==> src/rtl/core_pkg.sv <==
// Shared RV32IMC core definitions: default datapath widths, the bubble
// instruction, the IF/ID payload layout and the IF/ID occupancy encoding.
package core_pkg;

    localparam int CORE_PC_W   = 12;
    localparam int CORE_INST_W = 32;

    // addi x0, x0, 0
    localparam logic [CORE_INST_W-1:0] NOP_INST_RV32 = 32'h00000013;

    typedef struct packed {
        logic [CORE_PC_W-1:0]   pc4;
        logic [CORE_INST_W-1:0] inst;
        logic [CORE_PC_W-1:0]   PC;
    } if_id_payload_t;

    localparam int IF_ID_PAYLOAD_W = $bits(if_id_payload_t);

    typedef enum logic [1:0] {
        ST_EMPTY = 2'b00,
        ST_ONE   = 2'b01,
        ST_FULL  = 2'b11
    } if_id_occ_e;

endpackage

==> src/rtl/pipe_slot.sv <==
// One pipeline slot: a valid bit plus a payload register. Clear wins over
// load and returns the payload to the bubble pattern.
module pipe_slot #(
    parameter int           W      = 56,
    parameter logic [W-1:0] BUBBLE = '0
) (
    input  logic         clk,
    input  logic         nrst,
    input  logic         load,
    input  logic         clear,
    input  logic [W-1:0] d,
    output logic         valid,
    output logic [W-1:0] q
);

    always_ff @(posedge clk or negedge nrst) begin
        if (!nrst) begin
            valid <= 1'b0;
            q     <= BUBBLE;
        end else if (clear) begin
            valid <= 1'b0;
            q     <= BUBBLE;
        end else if (load) begin
            valid <= 1'b1;
            q     <= d;
        end
    end

endmodule

==> src/rtl/if_id_skid.sv <==
// IF/ID boundary with a 2-entry skid buffer: if_ready is a flop, so a decode
// stall never creates a combinational path back into fetch.
//
// state    | meaning
// ---------+-----------------------------------------------
// ST_EMPTY | OUT and SKID empty; id_* shows the NOP bubble
// ST_ONE   | OUT live, SKID empty; fetch may still issue
// ST_FULL  | OUT and SKID live; if_ready low until SKID drains
module if_id_skid
    import core_pkg::*;
#(
    parameter int                PC_W     = CORE_PC_W,
    parameter int                INST_W   = CORE_INST_W,
    parameter logic [INST_W-1:0] NOP_INST = NOP_INST_RV32
) (
    input  logic              clk,
    input  logic              nrst,
    input  logic              if_valid,
    output logic              if_ready,
    input  logic [PC_W-1:0]   if_pc4,
    input  logic [INST_W-1:0] if_inst,
    input  logic [PC_W-1:0]   if_PC,
    input  logic              flush,
    output logic              id_valid,
    input  logic              id_ready,
    output logic [PC_W-1:0]   id_pc4,
    output logic [INST_W-1:0] id_inst,
    output logic [PC_W-1:0]   id_PC,
    output logic              skid_full
);

    localparam int PW = 2 * PC_W + INST_W;
    localparam logic [PW-1:0] BUBBLE = {{PC_W{1'b0}}, NOP_INST, {PC_W{1'b0}}};

    if_id_occ_e state_q, state_d;

    logic          out_valid, skid_valid;
    logic [PW-1:0] out_q, skid_q, in_pl, out_d;
    logic          out_load, out_clr, skid_load, skid_clr, out_from_skid;
    logic          acc, con;

    assign in_pl = {if_pc4, if_inst, if_PC};
    assign acc   = if_valid & if_ready;
    assign con   = out_valid & id_ready;
    assign out_d = out_from_skid ? skid_q : in_pl;

    always_ff @(posedge clk or negedge nrst) begin
        if (!nrst) state_q <= ST_EMPTY;
        else       state_q <= state_d;
    end

    always_comb begin
        state_d       = state_q;
        out_load      = 1'b0;
        out_clr       = 1'b0;
        skid_load     = 1'b0;
        skid_clr      = 1'b0;
        out_from_skid = 1'b0;
        if (flush) begin
            // Redirect: drop everything, including whatever fetch offers now.
            out_clr  = 1'b1;
            skid_clr = 1'b1;
            state_d  = ST_EMPTY;
        end else begin
            unique case (state_q)
                ST_EMPTY: begin
                    if (acc) begin
                        out_load = 1'b1;
                        state_d  = ST_ONE;
                    end
                end
                ST_ONE: begin
                    if (con && acc) begin
                        out_load = 1'b1;
                    end else if (con) begin
                        out_clr = 1'b1;
                        state_d = ST_EMPTY;
                    end else if (acc) begin
                        skid_load = 1'b1;
                        state_d   = ST_FULL;
                    end
                end
                ST_FULL: begin
                    // if_ready is low here, so only the drain path exists.
                    if (con) begin
                        out_load      = 1'b1;
                        out_from_skid = 1'b1;
                        skid_clr      = 1'b1;
                        state_d       = ST_ONE;
                    end
                end
                default: begin
                    out_clr  = 1'b1;
                    skid_clr = 1'b1;
                    state_d  = ST_EMPTY;
                end
            endcase
        end
    end

    pipe_slot #(.W(PW), .BUBBLE(BUBBLE)) u_out (
        .clk   (clk),
        .nrst  (nrst),
        .load  (out_load),
        .clear (out_clr),
        .d     (out_d),
        .valid (out_valid),
        .q     (out_q)
    );

    pipe_slot #(.W(PW), .BUBBLE(BUBBLE)) u_skid (
        .clk   (clk),
        .nrst  (nrst),
        .load  (skid_load),
        .clear (skid_clr),
        .d     (in_pl),
        .valid (skid_valid),
        .q     (skid_q)
    );

    assign {id_pc4, id_inst, id_PC} = out_q;
    assign id_valid  = out_valid;
    assign skid_full = skid_valid;
    assign if_ready  = ~skid_valid;

endmodule

==> config.mk <==
export PLATFORM = asap7
export DESIGN_NAME = if_id_skid
export DESIGN_NICKNAME = d
export VERILOG_FILES = /design/src/rtl/core_pkg.sv /design/src/rtl/pipe_slot.sv /design/src/rtl/if_id_skid.sv
export SDC_FILE = /design/constraint.sdc
export NUM_CORES = 1
export LEC_CHECK = 0
export BUFFER_PORTS_ARGS = -buffer_cell BUFx2_ASAP7_75t_R
export CELL_PAD_IN_SITES_DETAIL_PLACEMENT = 0
export CELL_PAD_IN_SITES_GLOBAL_PLACEMENT = 1
export CORE_ASPECT_RATIO = 1.4
export CORE_MARGIN = 1
export CORE_UTILIZATION = 41
export CORNER = TC
export DETAILED_ROUTE_END_ITERATION = 10
export PLACE_DENSITY_LB_ADDON = 0.1
export SYNTH_ARGS = -nofsm -noshare
export SYNTH_HDL_FRONTEND = slang
export SYNTH_HIERARCHICAL = 1
export SYNTH_MINIMUM_KEEP_SIZE = 0
export SYNTH_SLANG_ARGS = --single-unit
==> constraint.sdc <==
# times in ps, capacitances in fF
create_clock -name clk -period 290 [get_ports clk]
set_input_delay 58 -clock clk [delete_from_list [all_inputs] [get_ports clk]]
set_output_delay 58 -clock clk [all_outputs]
set_load 1 [all_outputs]
# After elaboration in Yosys (flattened, before gate mapping)

Index checks and enable logic that the tools add are counted.

Input bits: 61
Bits in registers: 116
Output and inout port bits: 59

Mux-type cells: 32
Equality and inequality tests: 6
Bitwise gates (word level): 3
Reductions and logical operators: 7

Operators with widths:

| operator                                                               | count |
|---|---|
| 56-bit two-way mux                                                     | 5 |
| 1-bit two-way mux                                                      | 17 |
| 2-bit two-way mux                                                      | 6 |
| 3-bit != test (second input constant)                                  | 3 |
| 2-bit one-hot mux with 3 select lines                                  | 1 |
| 4-bit != test (second input constant)                                  | 1 |
| 1-bit one-hot mux with 2 select lines                                  | 2 |
| 4-bit AND reduction                                                    | 1 |
| 2-bit nonzero test                                                     | 2 |
| 2-bit OR reduction                                                     | 2 |
| 1-bit one-hot mux with 3 select lines                                  | 1 |
| 1-bit bitwise AND                                                      | 2 |
| 2-bit by 1-bit equality test with 1-bit output (second input constant) | 1 |
| 2-bit equality test (second input constant)                            | 1 |
| 2-bit zero test                                                        | 1 |
| 1-bit logical AND                                                      | 1 |
| 1-bit NOT                                                              | 1 |

# Depth between registers and ports, before layout

Gate-level depths: netlist of run 1.

Depth in word-level cells: 9
Gate-level depth with buffers: 9

# Modules after synthesis

Netlist of run 1, hierarchy kept.

Modules (own cells, without submodules):

| module     | instances | area an instance (um2) | cells an instance |
|---|---|---|---|
| pipe_slot  | 2         | 41.728                 | 302 |
| if_id_skid | 1         | 16.155                 | 160 |

# Worst setup path before layout of run 1

Ideal clock, no wire load.

Path type: reg-to-reg
Start point: register state_q[1]
End point: register u_out.q[39]
Clock period less this slack: 304.1 ps
Stages on the path, launching flop included: 9
Setup slack: -14.1 ps
Buffers on the path: 3
Data arrival time: 285.3 ps
Cells stage by stage: DFFASRHQNx1 -> INVx1 -> BUFx2 -> AO21x1 -> AND4x1 -> BUFx12f -> BUFx6f -> AND2x2 -> OA21x2

Elaborated cells on any way between the ends: 14
Those cells by class: eq/ne (2); mux (9); reduce/logical (3)

RTL lines:

| item                                              | line             | text |
|---|---|---|
| start: declaration                                | if_id_skid.sv:35 | `if_id_occ_e state_q, state_d;` |
| start signal: assignment                          | if_id_skid.sv:49 | `else state_q <= state_d;` |
| 2-bit equality test, or another cell as far along | if_id_skid.sv:65 | `unique case (state_q)` |
| 1-bit one-hot mux with 3 select lines (*)         | if_id_skid.sv:65 |  |
| 1-bit two-way mux (*)                             | if_id_skid.sv:59 | `if (flush) begin` |
| via out_load                                      | if_id_skid.sv:39 | `logic out_load, out_clr, skid_load, skid_clr, out_from_skid;` |
| 2-bit nonzero test (no source line) (*)           | n/a              |  |
| end signal: assignment                            | pipe_slot.sv:19  | `q <= BUBBLE;` |
| end signal: assignment                            | pipe_slot.sv:22  | `q <= BUBBLE;` |
| end signal: assignment                            | pipe_slot.sv:25  | `q <= d;` |
| end: declaration                                  | pipe_slot.sv:13  | `output logic [W-1:0] q` |

The timed path passes the listed nets; every way through them passes the cells marked *. The select of a mux whose other input is x is not followed.
A chain may end at the register's enable or synchronous reset.

# Worst setup path in the final report of run 1

Start point: register u_skid.valid
End point: register u_skid.q[18]

Word-level cells in the longest chain between the ends: 8
Elaborated cells on any way between the ends: 9
Those cells by class: mux (5); bitwise (2); reduce/logical (2)

Ends and longest elaborated chain:

| item                                    | line              | text |
|---|---|---|
| start: declaration                      | pipe_slot.sv:12   | `output logic valid,` |
| start signal: assignment                | pipe_slot.sv:18   | `valid <= 1'b0;` |
| start signal: assignment                | pipe_slot.sv:21   | `valid <= 1'b0;` |
| start signal: assignment                | pipe_slot.sv:24   | `valid <= 1'b1;` |
| 1-bit NOT (*)                           | if_id_skid.sv:124 | `assign if_ready = ~skid_valid;` |
| 1-bit bitwise AND (*)                   | if_id_skid.sv:43  | `assign acc = if_valid & if_ready;` |
| 1-bit two-way mux                       | if_id_skid.sv:78  | `end else if (acc) begin` |
| 1-bit two-way mux                       | if_id_skid.sv:75  | `end else if (con) begin` |
| 1-bit two-way mux (*)                   | if_id_skid.sv:73  | `if (con && acc) begin` |
| 1-bit two-way mux (*)                   | if_id_skid.sv:65  |  |
| 1-bit two-way mux (*)                   | if_id_skid.sv:59  |  |
| via skid_load                           | if_id_skid.sv:39  |  |
| 2-bit nonzero test (no source line) (*) | n/a               |  |
| end signal: assignment                  | pipe_slot.sv:19   |  |
| end signal: assignment                  | pipe_slot.sv:22   |  |
| end signal: assignment                  | pipe_slot.sv:25   |  |
| end: declaration                        | pipe_slot.sv:13   |  |

The timed path passes the listed nets; every way through them passes the cells marked *.

==> results of run 1 <==
-- Yosys cell counts, types with 2 or more instances --
master	instances
AND2x2	113
AND3x1	4
AND4x1	57
AO21x1	19
AO21x2	40
BUFx12f	2
BUFx2	31
BUFx3	5
BUFx6f	20
DFFASRHQNx1	116
INVx1	117
INVx2	2
NAND2x1	2
NOR2x1	113
OA21x2	109
OR3x1	6
TIEHIx1	3
-- state kept, by name, indices dropped and copies added (netlist names) --
register and flops:
state_q 2, u_out/q 56, u_out/valid 1, u_skid/q 56
u_skid/valid 1
-- metrics by stage --
step	std cells	power [mW]	cell area, sq um
global route	1133	1.160	120.9
detailed placement	1096	0.5263	114.2
finish	1133	1.124	120.9
floorplan	877	0.4749	104.6
global placement	1096	0.5262	114.2
CTS	1131	1.130	120.4
-- where the power goes --
group          internal (mW)  total [mW]  switching [mW]  leakage, nW
clock                  0.402       0.602           0.200         8.63
combinational         0.0894       0.196           0.106         75.2
sequential             0.312       0.327          0.0151         17.1
-- per-layer routing --
metal,GRT usage [%],wire [microns],up-vias
M7,0,0,-
M5,2.563,72,0
M4,2.883,148,75
M2,19.82,876,3900
M1,-,-,2744
M3,17.48,1055,303
M6,0,0,0
-- repair_timing --
action                     in CTS  in global routing
setup buffers                   0                  2
hold buffers                    3                  0
gates resized for setup         0                  8
setup endpoints to repair       0                 89
hold endpoints to repair       19                  0
-- logic make-up after synthesis --
group,Yosys count,synth area share [%]
AND/OR/NAND/NOR,297,26.99
AO/OA/AOI/OAI,170,17.20
flip-flops,116,44.15
buffers and inverters,178,11.53
other,3,0.1317
-- cell type report --
class                      count  area (sq um)
fill                        1375         120.1
sequential                   116         43.97
tie                          116         5.074
tap                          136         3.966
inverter                     119         5.278
multi-input combinational    467         44.06
clock inverter                 3        0.2333
timing repair buffer         147         12.61
clock buffer                  29         5.672
-- worst min-delay path by stage --
stage / from / slack, ps / end
after detailed placement: nrst / 71 / u_skid/q[19]
after global routing: id_ready / 4 / state_q[1]
final: id_ready / 9 / state_q[1]
after floorplan: nrst / 31 / u_out/q[12]
after global placement: nrst / 72 / u_skid/q[19]
after CTS: id_ready / 4 / state_q[1]
-- worst max-delay path, cell delays in order, from the launching register on --
cell and delay [ps]:
DFFASRHQNx1 54, INVx1 15, INVx2 15, AND3x1 31
AND3x2 40, BUFx24 32, AND2x2 36, OA21x2 21
==> impl_metrics.json, run 1 <==
{
  "rr_worst_depth": 7,
  "synth-main-ff-cell": "DFFASRHQNx1",
  "synth.distinct_cells": 22,
  "die_w_microns": 15.17,
  "first_global_vias": 6793,
  "fin_crit_sh_pct": 100.9,
  "min-delay-path-class": "input port to register",
  "setup_slack_ps": -2.514,
  "cap_violations": 0,
  "leakagePower_nw": 100.9,
  "max_slew_margin_pct": 69.08,
  "setup_tns_ps": -12.69,
  "clock_latency_ps": 84,
  "diodes": 0,
  "track_usage_pct": 8.717,
  "rsz0062_at_grt": "yes",
  "crit_start": "u_skid/valid",
  "period_minus_slack_ps": 292.5,
  "path_max_fanout": 56,
  "synth_area_per_cell_sq_um": 0.1304,
  "remaining_drc_errors": 0,
  "worstReg2RegStart": "u_skid/valid",
  "hold_slack_ps": 9.161,
  "num_io_pins": 120,
  "drt_iter0_markers": 96,
  "layout-drive-gt1-share_pct": 45.14,
  "floorplan.initialDensity_pct": 41.35,
  "cp-endpoint": "u_skid/q[18]",
  "netlist_area_sq_um": 99.61,
  "ant_nets": 0,
  "nNetsFinal": 1045,
  "layout_common_cells": "BUFx2, DFFASRHQNx1, TIEHIx1, INVx1",
  "layout_commonest_cell": "BUFx2",
  "r2r_slack_ps": -3,
  "yosysWarnings": 34,
  "final_max_slew_viol_count": 0,
  "violations": "negative setup slack",
  "outcome": "finished, violations left",
  "h-tree-depth": 4,
  "cts_tree": "built",
  "vdd_ir_drop_max_mv": 3.709,
  "timing.final.hold_violations": 0,
  "cts.path.max_buffers": 2,
  "viasPerCell": 6.198,
  "grt_first_pass_wirelength_microns": 3422,
  "die-area_sq_um": 310.2,
  "portBuffers": 119,
  "skew_ps": 5.111,
  "min_path_cells": 3,
  "grt_max_degree": 57,
  "worstPathRequired_ps": 354,
  "num_vias": 7022,
  "setup_viol": 10,
  "synthTopCellsByArea": "DFFASRHQNx1, OA21x2, AND2x2",
  "dpl.hpwl_microns": 1379,
  "start_kind": "register",
  "path_clk_slew_ps": 14,
  "postRouteWirelength_microns": 2153,
  "rows": 68,
  "place_congestion": 0.5461,
  "synth_top_cell_area_share_pct": 44.15,
  "coreArea_sq_um": 240.9,
  "r2r-end": "u_skid/q[18]",
  "preCtsSetupSlack_ps": 5.895,
  "post_drt_wl_per_cell_microns": 1.900,
  "syn_to_final_growth_pct": 21.34,
  "cp-end-kind": "register",
  "die_h_microns": 20.44,
  "fin_util_pct": 50.17,
  "cts-root-buf": "BUFx4",
  "critPathKind": "register to register",
  "cts_buffers": 17,
  "p_per_area_nw_per_um2": 9301,
  "arrival_ps": 357,
  "first_pass_iters": 4,
  "grt-ovfl-total": 0,
  "yosysSeqAreaShare_pct": 44.15,
  "async_flop_share_pct": 100.0,
  "worst_slew_pin_slew_ps": 98.94,
  "cts_sinks": 116,
  "synth_cells": 764,
  "ys_ff_latch": 116,
  "yosysTopAreaCell": "DFFASRHQNx1",
  "fmax_mhz": 3419
}
Power figures use the tool's default switching activity.
==> run 2: changes to the inputs <==
BUFFER_PORTS_ARGS = not set   (was -buffer_cell BUFx2_ASAP7_75t_R)
CORE_UTILIZATION = 45   (was 41)
DONT_BUFFER_PORTS = 1   (was not set)
==> run 2 against run 1 <==
The run now ends clean. Clock power decreased by 9.1%. Count of clock-buffer cells in the layout is the same. Final area down 4.5%. Register-to-register slack improved by 6 ps. First-iteration DRC count up 73%. Hold slack worse by 3.0 ps. Largest power group unchanged.
==> impl_metrics.json, run 2 (synthesis results as in run 1) <==
{
  "ant_nets": 0,
  "num_io_pins": 120,
  "path_cells": "BUFx3, AO21x1, AND4x2, BUFx6f, AND2x2, OA21x2",
  "post_drt_wl_per_cell_microns": 2.058,
  "first_pass_iters": 3,
  "preCtsSetupSlack_ps": 12.47,
  "floorplan.initialDensity_pct": 46.01,
  "num_vias": 6977,
  "nNetsFinal": 986,
  "cp-end-kind": "register",
  "p_per_area_nw_per_um2": 9110,
  "rsz0062_at_grt": "no",
  "die-area_sq_um": 285.7,
  "hold_slack_ps": 6.172,
  "first_global_vias": 6664,
  "grt_first_pass_wirelength_microns": 3444,
  "leakagePower_nw": 92.59,
  "timing.final.hold_violations": 0,
  "cts_sinks": 116,
  "remaining_drc_errors": 0,
  "cts_tree": "built",
  "place_congestion": 0.5301,
  "start_kind": "register",
  "clock_latency_ps": 83,
  "min-delay-path-class": "input port to register",
  "final_max_slew_viol_count": 0,
  "nFillCells": 1158,
  "skew_ps": 4.437,
  "syn_to_final_growth_pct": 15.88,
  "grt_max_degree": 117,
  "critPathSlowestCell": "DFFASRHQNx1",
  "path_max_fanout": 29,
  "cap_violations": 0,
  "setup_tns_ps": 0,
  "coreArea_sq_um": 216.5,
  "drt_iter0_markers": 166,
  "placed_area_sq_um": 105.4,
  "layout_common_cells": "INVx1, DFFASRHQNx1, TIEHIx1, NOR2x1, AND2x2",
  "viasPerCell": 6.557,
  "cts-root-buf": "BUFx4",
  "largestRegisters": "u_out/q: 56 flops, u_skid/q: 56 flops, state_q: 2 flops",
  "arrival_ps": 350,
  "setup_viol": 0,
  "cts.path.max_buffers": 2,
  "fmax_mhz": 3489,
  "fin_total_pwr_mw": 1.052,
  "path_clk_slew_ps": 14,
  "fin_area_sq_um": 115.4,
  "rows": 64,
  "max_slew_margin_pct": 48.77,
  "track_usage_pct": 9.506,
  "postRouteWirelength_microns": 2190,
  "max_stage_delay_ps": 67,
  "multiInputGateArea_sq_um": 44.10,
  "setup_slack_ps": 3.403,
  "dpl.hpwl_microns": 1354,
  "regArea_sq_um": 43.97,
  "fin_crit_sh_pct": 98.83,
  "worst_slew_pin_slew_ps": 163.9,
  "outcome": "finished, final reports clean",
  "cts_buffers": 17,
  "diodes": 0,
  "die_w_microns": 14.57,
  "vdd_ir_drop_max_mv": 2.938,
  "die_h_microns": 19.60,
  "layout-drive-gt1-share_pct": 41.24,
  "period_minus_slack_ps": 286.6,
  "h-tree-depth": 4,
  "grt-ovfl-total": 0,
  "portBuffers": 0,
  "worstPathRequired_ps": 353,
  "critPathKind": "register to register"
}
-- run 2: metal layers --
metal | part of all wire, % | track usage (%) | wire, microns | vias to the layer above
M5 | 4.7 | 3.359 | 102 | 0
M6 | 0 | 0 | 0 | 0
M3 | 49 | 19.12 | 1063 | 382
M2 | 38 | 20.66 | 834 | 3890
M4 | 8.7 | 3.495 | 190 | 81
M7 | 0 | 0 | 0 | -
M1 | - | - | - | 2624
-- run 2: critical path, delay by kind of cell (launching register included) --
family / cells / cell delay [ps]
flip-flops: 1 / 67
AO/OA/AOI/OAI: 2 / 41
buffers and inverters: 2 / 62
AND/OR/NAND/NOR: 2 / 82
-- run 2: repair_timing --
action,4_1_cts,5_1_grt
setup endpoints to repair,0,35
endpoints found under the hold margin,171,0
hold buffers,59,0
setup buffers,0,2
-- run 2: cell type report --
cell class              count  area share, %
repair buffers             88          6.972
multi-input cells         467          38.21
tie cells                 116          4.396
clock inverters             1        0.06316
clock buffers              29          4.484
inverters                 119          4.547
flip-flops and latches    116          38.10
well taps                 128          3.234
-- run 2: final timing paths --
kind | from | depth (start not counted) | endpoint | slack [ps]
hold reg to reg | u_out/q[26] | 2 | u_out/q[26] | 81
hold / removal | if_inst[1] | 2 | u_skid/q[13] | 6
min in group asynchronous | nrst | 2 | u_out/q[31] | 16
setup / recovery | state_q[0] | 6 | u_out/q[32] | 3
max in group asynchronous | nrst | 2 | u_out/q[12] | 188
setup reg to reg | state_q[0] | 6 | u_out/q[32] | 3
-- run 2: where the power goes --
| group | internal, mW | switching (mW) |
|---|---|---|
| sequential | 0.312 | 0.0148 |
| clock | 0.358 | 0.189 |
| combinational | 0.0781 | 0.0995 |
-- run 2: stage by stage --
stage,cells,utilization [%]
3_5_place_dp,973,48.70
4_1_cts,1062,53.16
6_report,1064,53.32
5_1_grt,1064,53.32
2_1_floorplan,877,-
3_3_place_gp,973,48.70
==> run 3: changes to the inputs <==
==> constraint.sdc (replaced) <==
# times in ps, capacitances in fF
create_clock -name clk -period 290 [get_ports clk]
set_input_delay 14.5 -clock clk [delete_from_list [all_inputs] [get_ports clk]]
set_output_delay 14.5 -clock clk [all_outputs]
set_load 1 [all_outputs]
==> run 3 against run 2 <==
The run now ends with negative setup slack unresolved. Non-clock buffer count is 126 higher. Critical path depth stayed put. Combinational power is 19% higher. Worst setup slack worse by 4.8 ps. Clock power hardly changed. Global-route usage is 0.24 points higher. Hold slack worse by 0.69 ps. Flip-flop and latch count stayed put. Final cell count is 12% higher. Utilization is 4.3 points higher. Count of clock-buffer cells in the layout stayed put. Largest cell class unchanged.
==> impl_metrics.json, run 3 (synthesis results as in run 1) <==
{
  "dpl.hpwl_microns": 1354,
  "grt_use_m3_pct": 20.42,
  "path_clk_slew_ps": 14,
  "intPower_mw": 0.7693,
  "floorplan.initialDensity_pct": 46.01,
  "cts_sinks": 116,
  "rows": 64,
  "arrival_ps": 355,
  "cts-root-buf": "BUFx4",
  "nFillCells": 1169,
  "die-area_sq_um": 285.7,
  "grt_first_pass_wirelength_microns": 3602,
  "p_comb_share_pct": 19.4,
  "power_frac_clock_pct": 50.4,
  "p_seq_share_pct": 30.1,
  "ant_nets": 0,
  "rsz0062_at_grt": "no",
  "vdd_ir_drop_max_mv": 3.389,
  "die_h_microns": 19.60,
  "num_vias": 7468,
  "critPathSlowestCell": "DFFASRHQNx1",
  "p_per_area_nw_per_um2": 8706,
  "final_cells": 1190,
  "syn_to_final_growth_pct": 25.17,
  "setup_viol": 2,
  "layout-drive-gt1-share_pct": 48.40,
  "max_slew_margin_pct": 47.88,
  "diodes": 0,
  "largestRegisters": "u_out/q: 56 flops, u_skid/q: 56 flops, state_q: 2 flops",
  "dp.cells": 973,
  "max_stage_delay_ps": 67,
  "grt_max_degree": 111,
  "grt_use_m2_pct": 21.39,
  "portBuffers": 0,
  "fmax_mhz": 3431,
  "worst_slew_pin_slew_ps": 166.8,
  "layout_commonest_cell": "BUFx2",
  "clock_latency_ps": 83,
  "first_global_vias": 7328,
  "place_congestion": 0.5301,
  "nNetsFinal": 1112,
  "fin_util_pct": 57.60,
  "first_pass_iters": 2,
  "cts_tree": "built",
  "critPathKind": "register to register",
  "timing.final.hold_violations": 0,
  "switching_share_pct": 29.12,
  "final_max_slew_viol_count": 0,
  "cts_buffers": 17,
  "num_io_pins": 120,
  "coreArea_sq_um": 216.5,
  "rr_worst_depth": 6,
  "drt_iter0_markers": 178,
  "setup_slack_ps": -1.446,
  "path_max_fanout": 27,
  "cts.path.max_buffers": 2,
  "cap_violations": 0,
  "layout_common_cells": "BUFx2, DFFASRHQNx1, TIEHIx1, INVx1, NOR2x1",
  "grt_most_used_layer": "M2",
  "die_w_microns": 14.57,
  "skew_ps": 4.412,
  "outcome": "finished, violations left",
  "path_cells": "BUFx3, AO21x1, AND4x2, BUFx6f, AND2x2, OA21x2",
  "post_drt_wl_per_cell_microns": 1.871,
  "violations": "negative setup slack",
  "grt.m4_usage_pct": 2.743,
  "fin_crit_sh_pct": 100.5,
  "grt-ovfl-total": 0,
  "p_switching_mw": 0.3161,
  "cp-end-kind": "register",
  "viasPerCell": 6.276,
  "start_kind": "register",
  "track_usage_pct": 9.745,
  "min-delay-path-class": "input port to async pin",
  "period_minus_slack_ps": 291.4,
  "leakagePower_nw": 101.4,
  "remaining_drc_errors": 0,
  "worstPathRequired_ps": 353,
  "h-tree-depth": 4,
  "postRouteWirelength_microns": 2227
}
## run 3: per-stage QoR
stage | area (sq um) | hold slack, ps | power, mW | setup WS [ps] | TNS [ps]
floorplan | 104.6 | -12.17 | 0.4749 | 5.336 | 0
global placement | 105.4 | -3.453 | 0.4828 | 13.90 | 0
detailed placement | 105.4 | -2.879 | 0.4845 | 12.47 | 0
CTS | 124.4 | 3.129 | 1.091 | 4.293 | 0
global route | 124.7 | 2.116 | 1.120 | 0.6203 | 0
finish | 124.7 | 5.487 | 1.086 | -1.446 | -2.142
## run 3: area by class of cell
type                    count  area (sq um)  share of cell area [%]
clock buffers              29         5.176                   4.151
clock inverters             1       0.07290                 0.05847
inverters                 119         5.278                   4.233
multi-input cells         467         44.10                   35.37
flip-flops and latches    116         43.97                   35.27
well taps                 128         3.732                   2.993
tie cells                 116         5.074                   4.069
repair buffers            214         17.28                   13.86
## run 3: power groups by stage
stage	combinational [mW]	clock (mW)	sequential, mW
floorplan	0.144	0	0.331
global placement	0.150	0	0.333
detailed placement	0.151	0	0.333
CTS	0.209	0.555	0.327
global route	0.222	0.570	0.328
finish	0.211	0.548	0.327
## run 3: final timing paths
kind	start	endpoint	slack (ps)
worst max register to register	state_q[0]	u_out/q[5]	-1
min in group clk	if_PC[11]	u_skid/q[11]	8
max in group asynchronous	nrst	u_skid/q[6]	216
worst max-delay path	state_q[0]	u_out/q[5]	-1
worst min register to register	u_out/q[47]	u_out/q[47]	81
worst min-delay path	nrst	u_skid/q[12]	5
## run 3: what timing repair did
action,CTS,global route
hold buffers,185,0
setup buffers,0,2
setup endpoints to repair,0,46
endpoints found under the hold margin,230,0
## run 3: critical path: cells and delay by family (launching register included)
| kind | cells | cell delay (ps) |
|---|---|---|
| AOI/OAI and AO/OA | 2 | 41 |
| buffers and inverters | 2 | 59 |
| DFF | 1 | 67 |
| and+or+nand+nor | 2 | 83 |
## run 3: routing by layer
metal / wire, microns / vias up
M7: 0 / -
M6: 0 / 0
M5: 77 / 0
M4: 156 / 78
M3: 1123 / 396
M2: 869 / 4118
M1: - / 2876
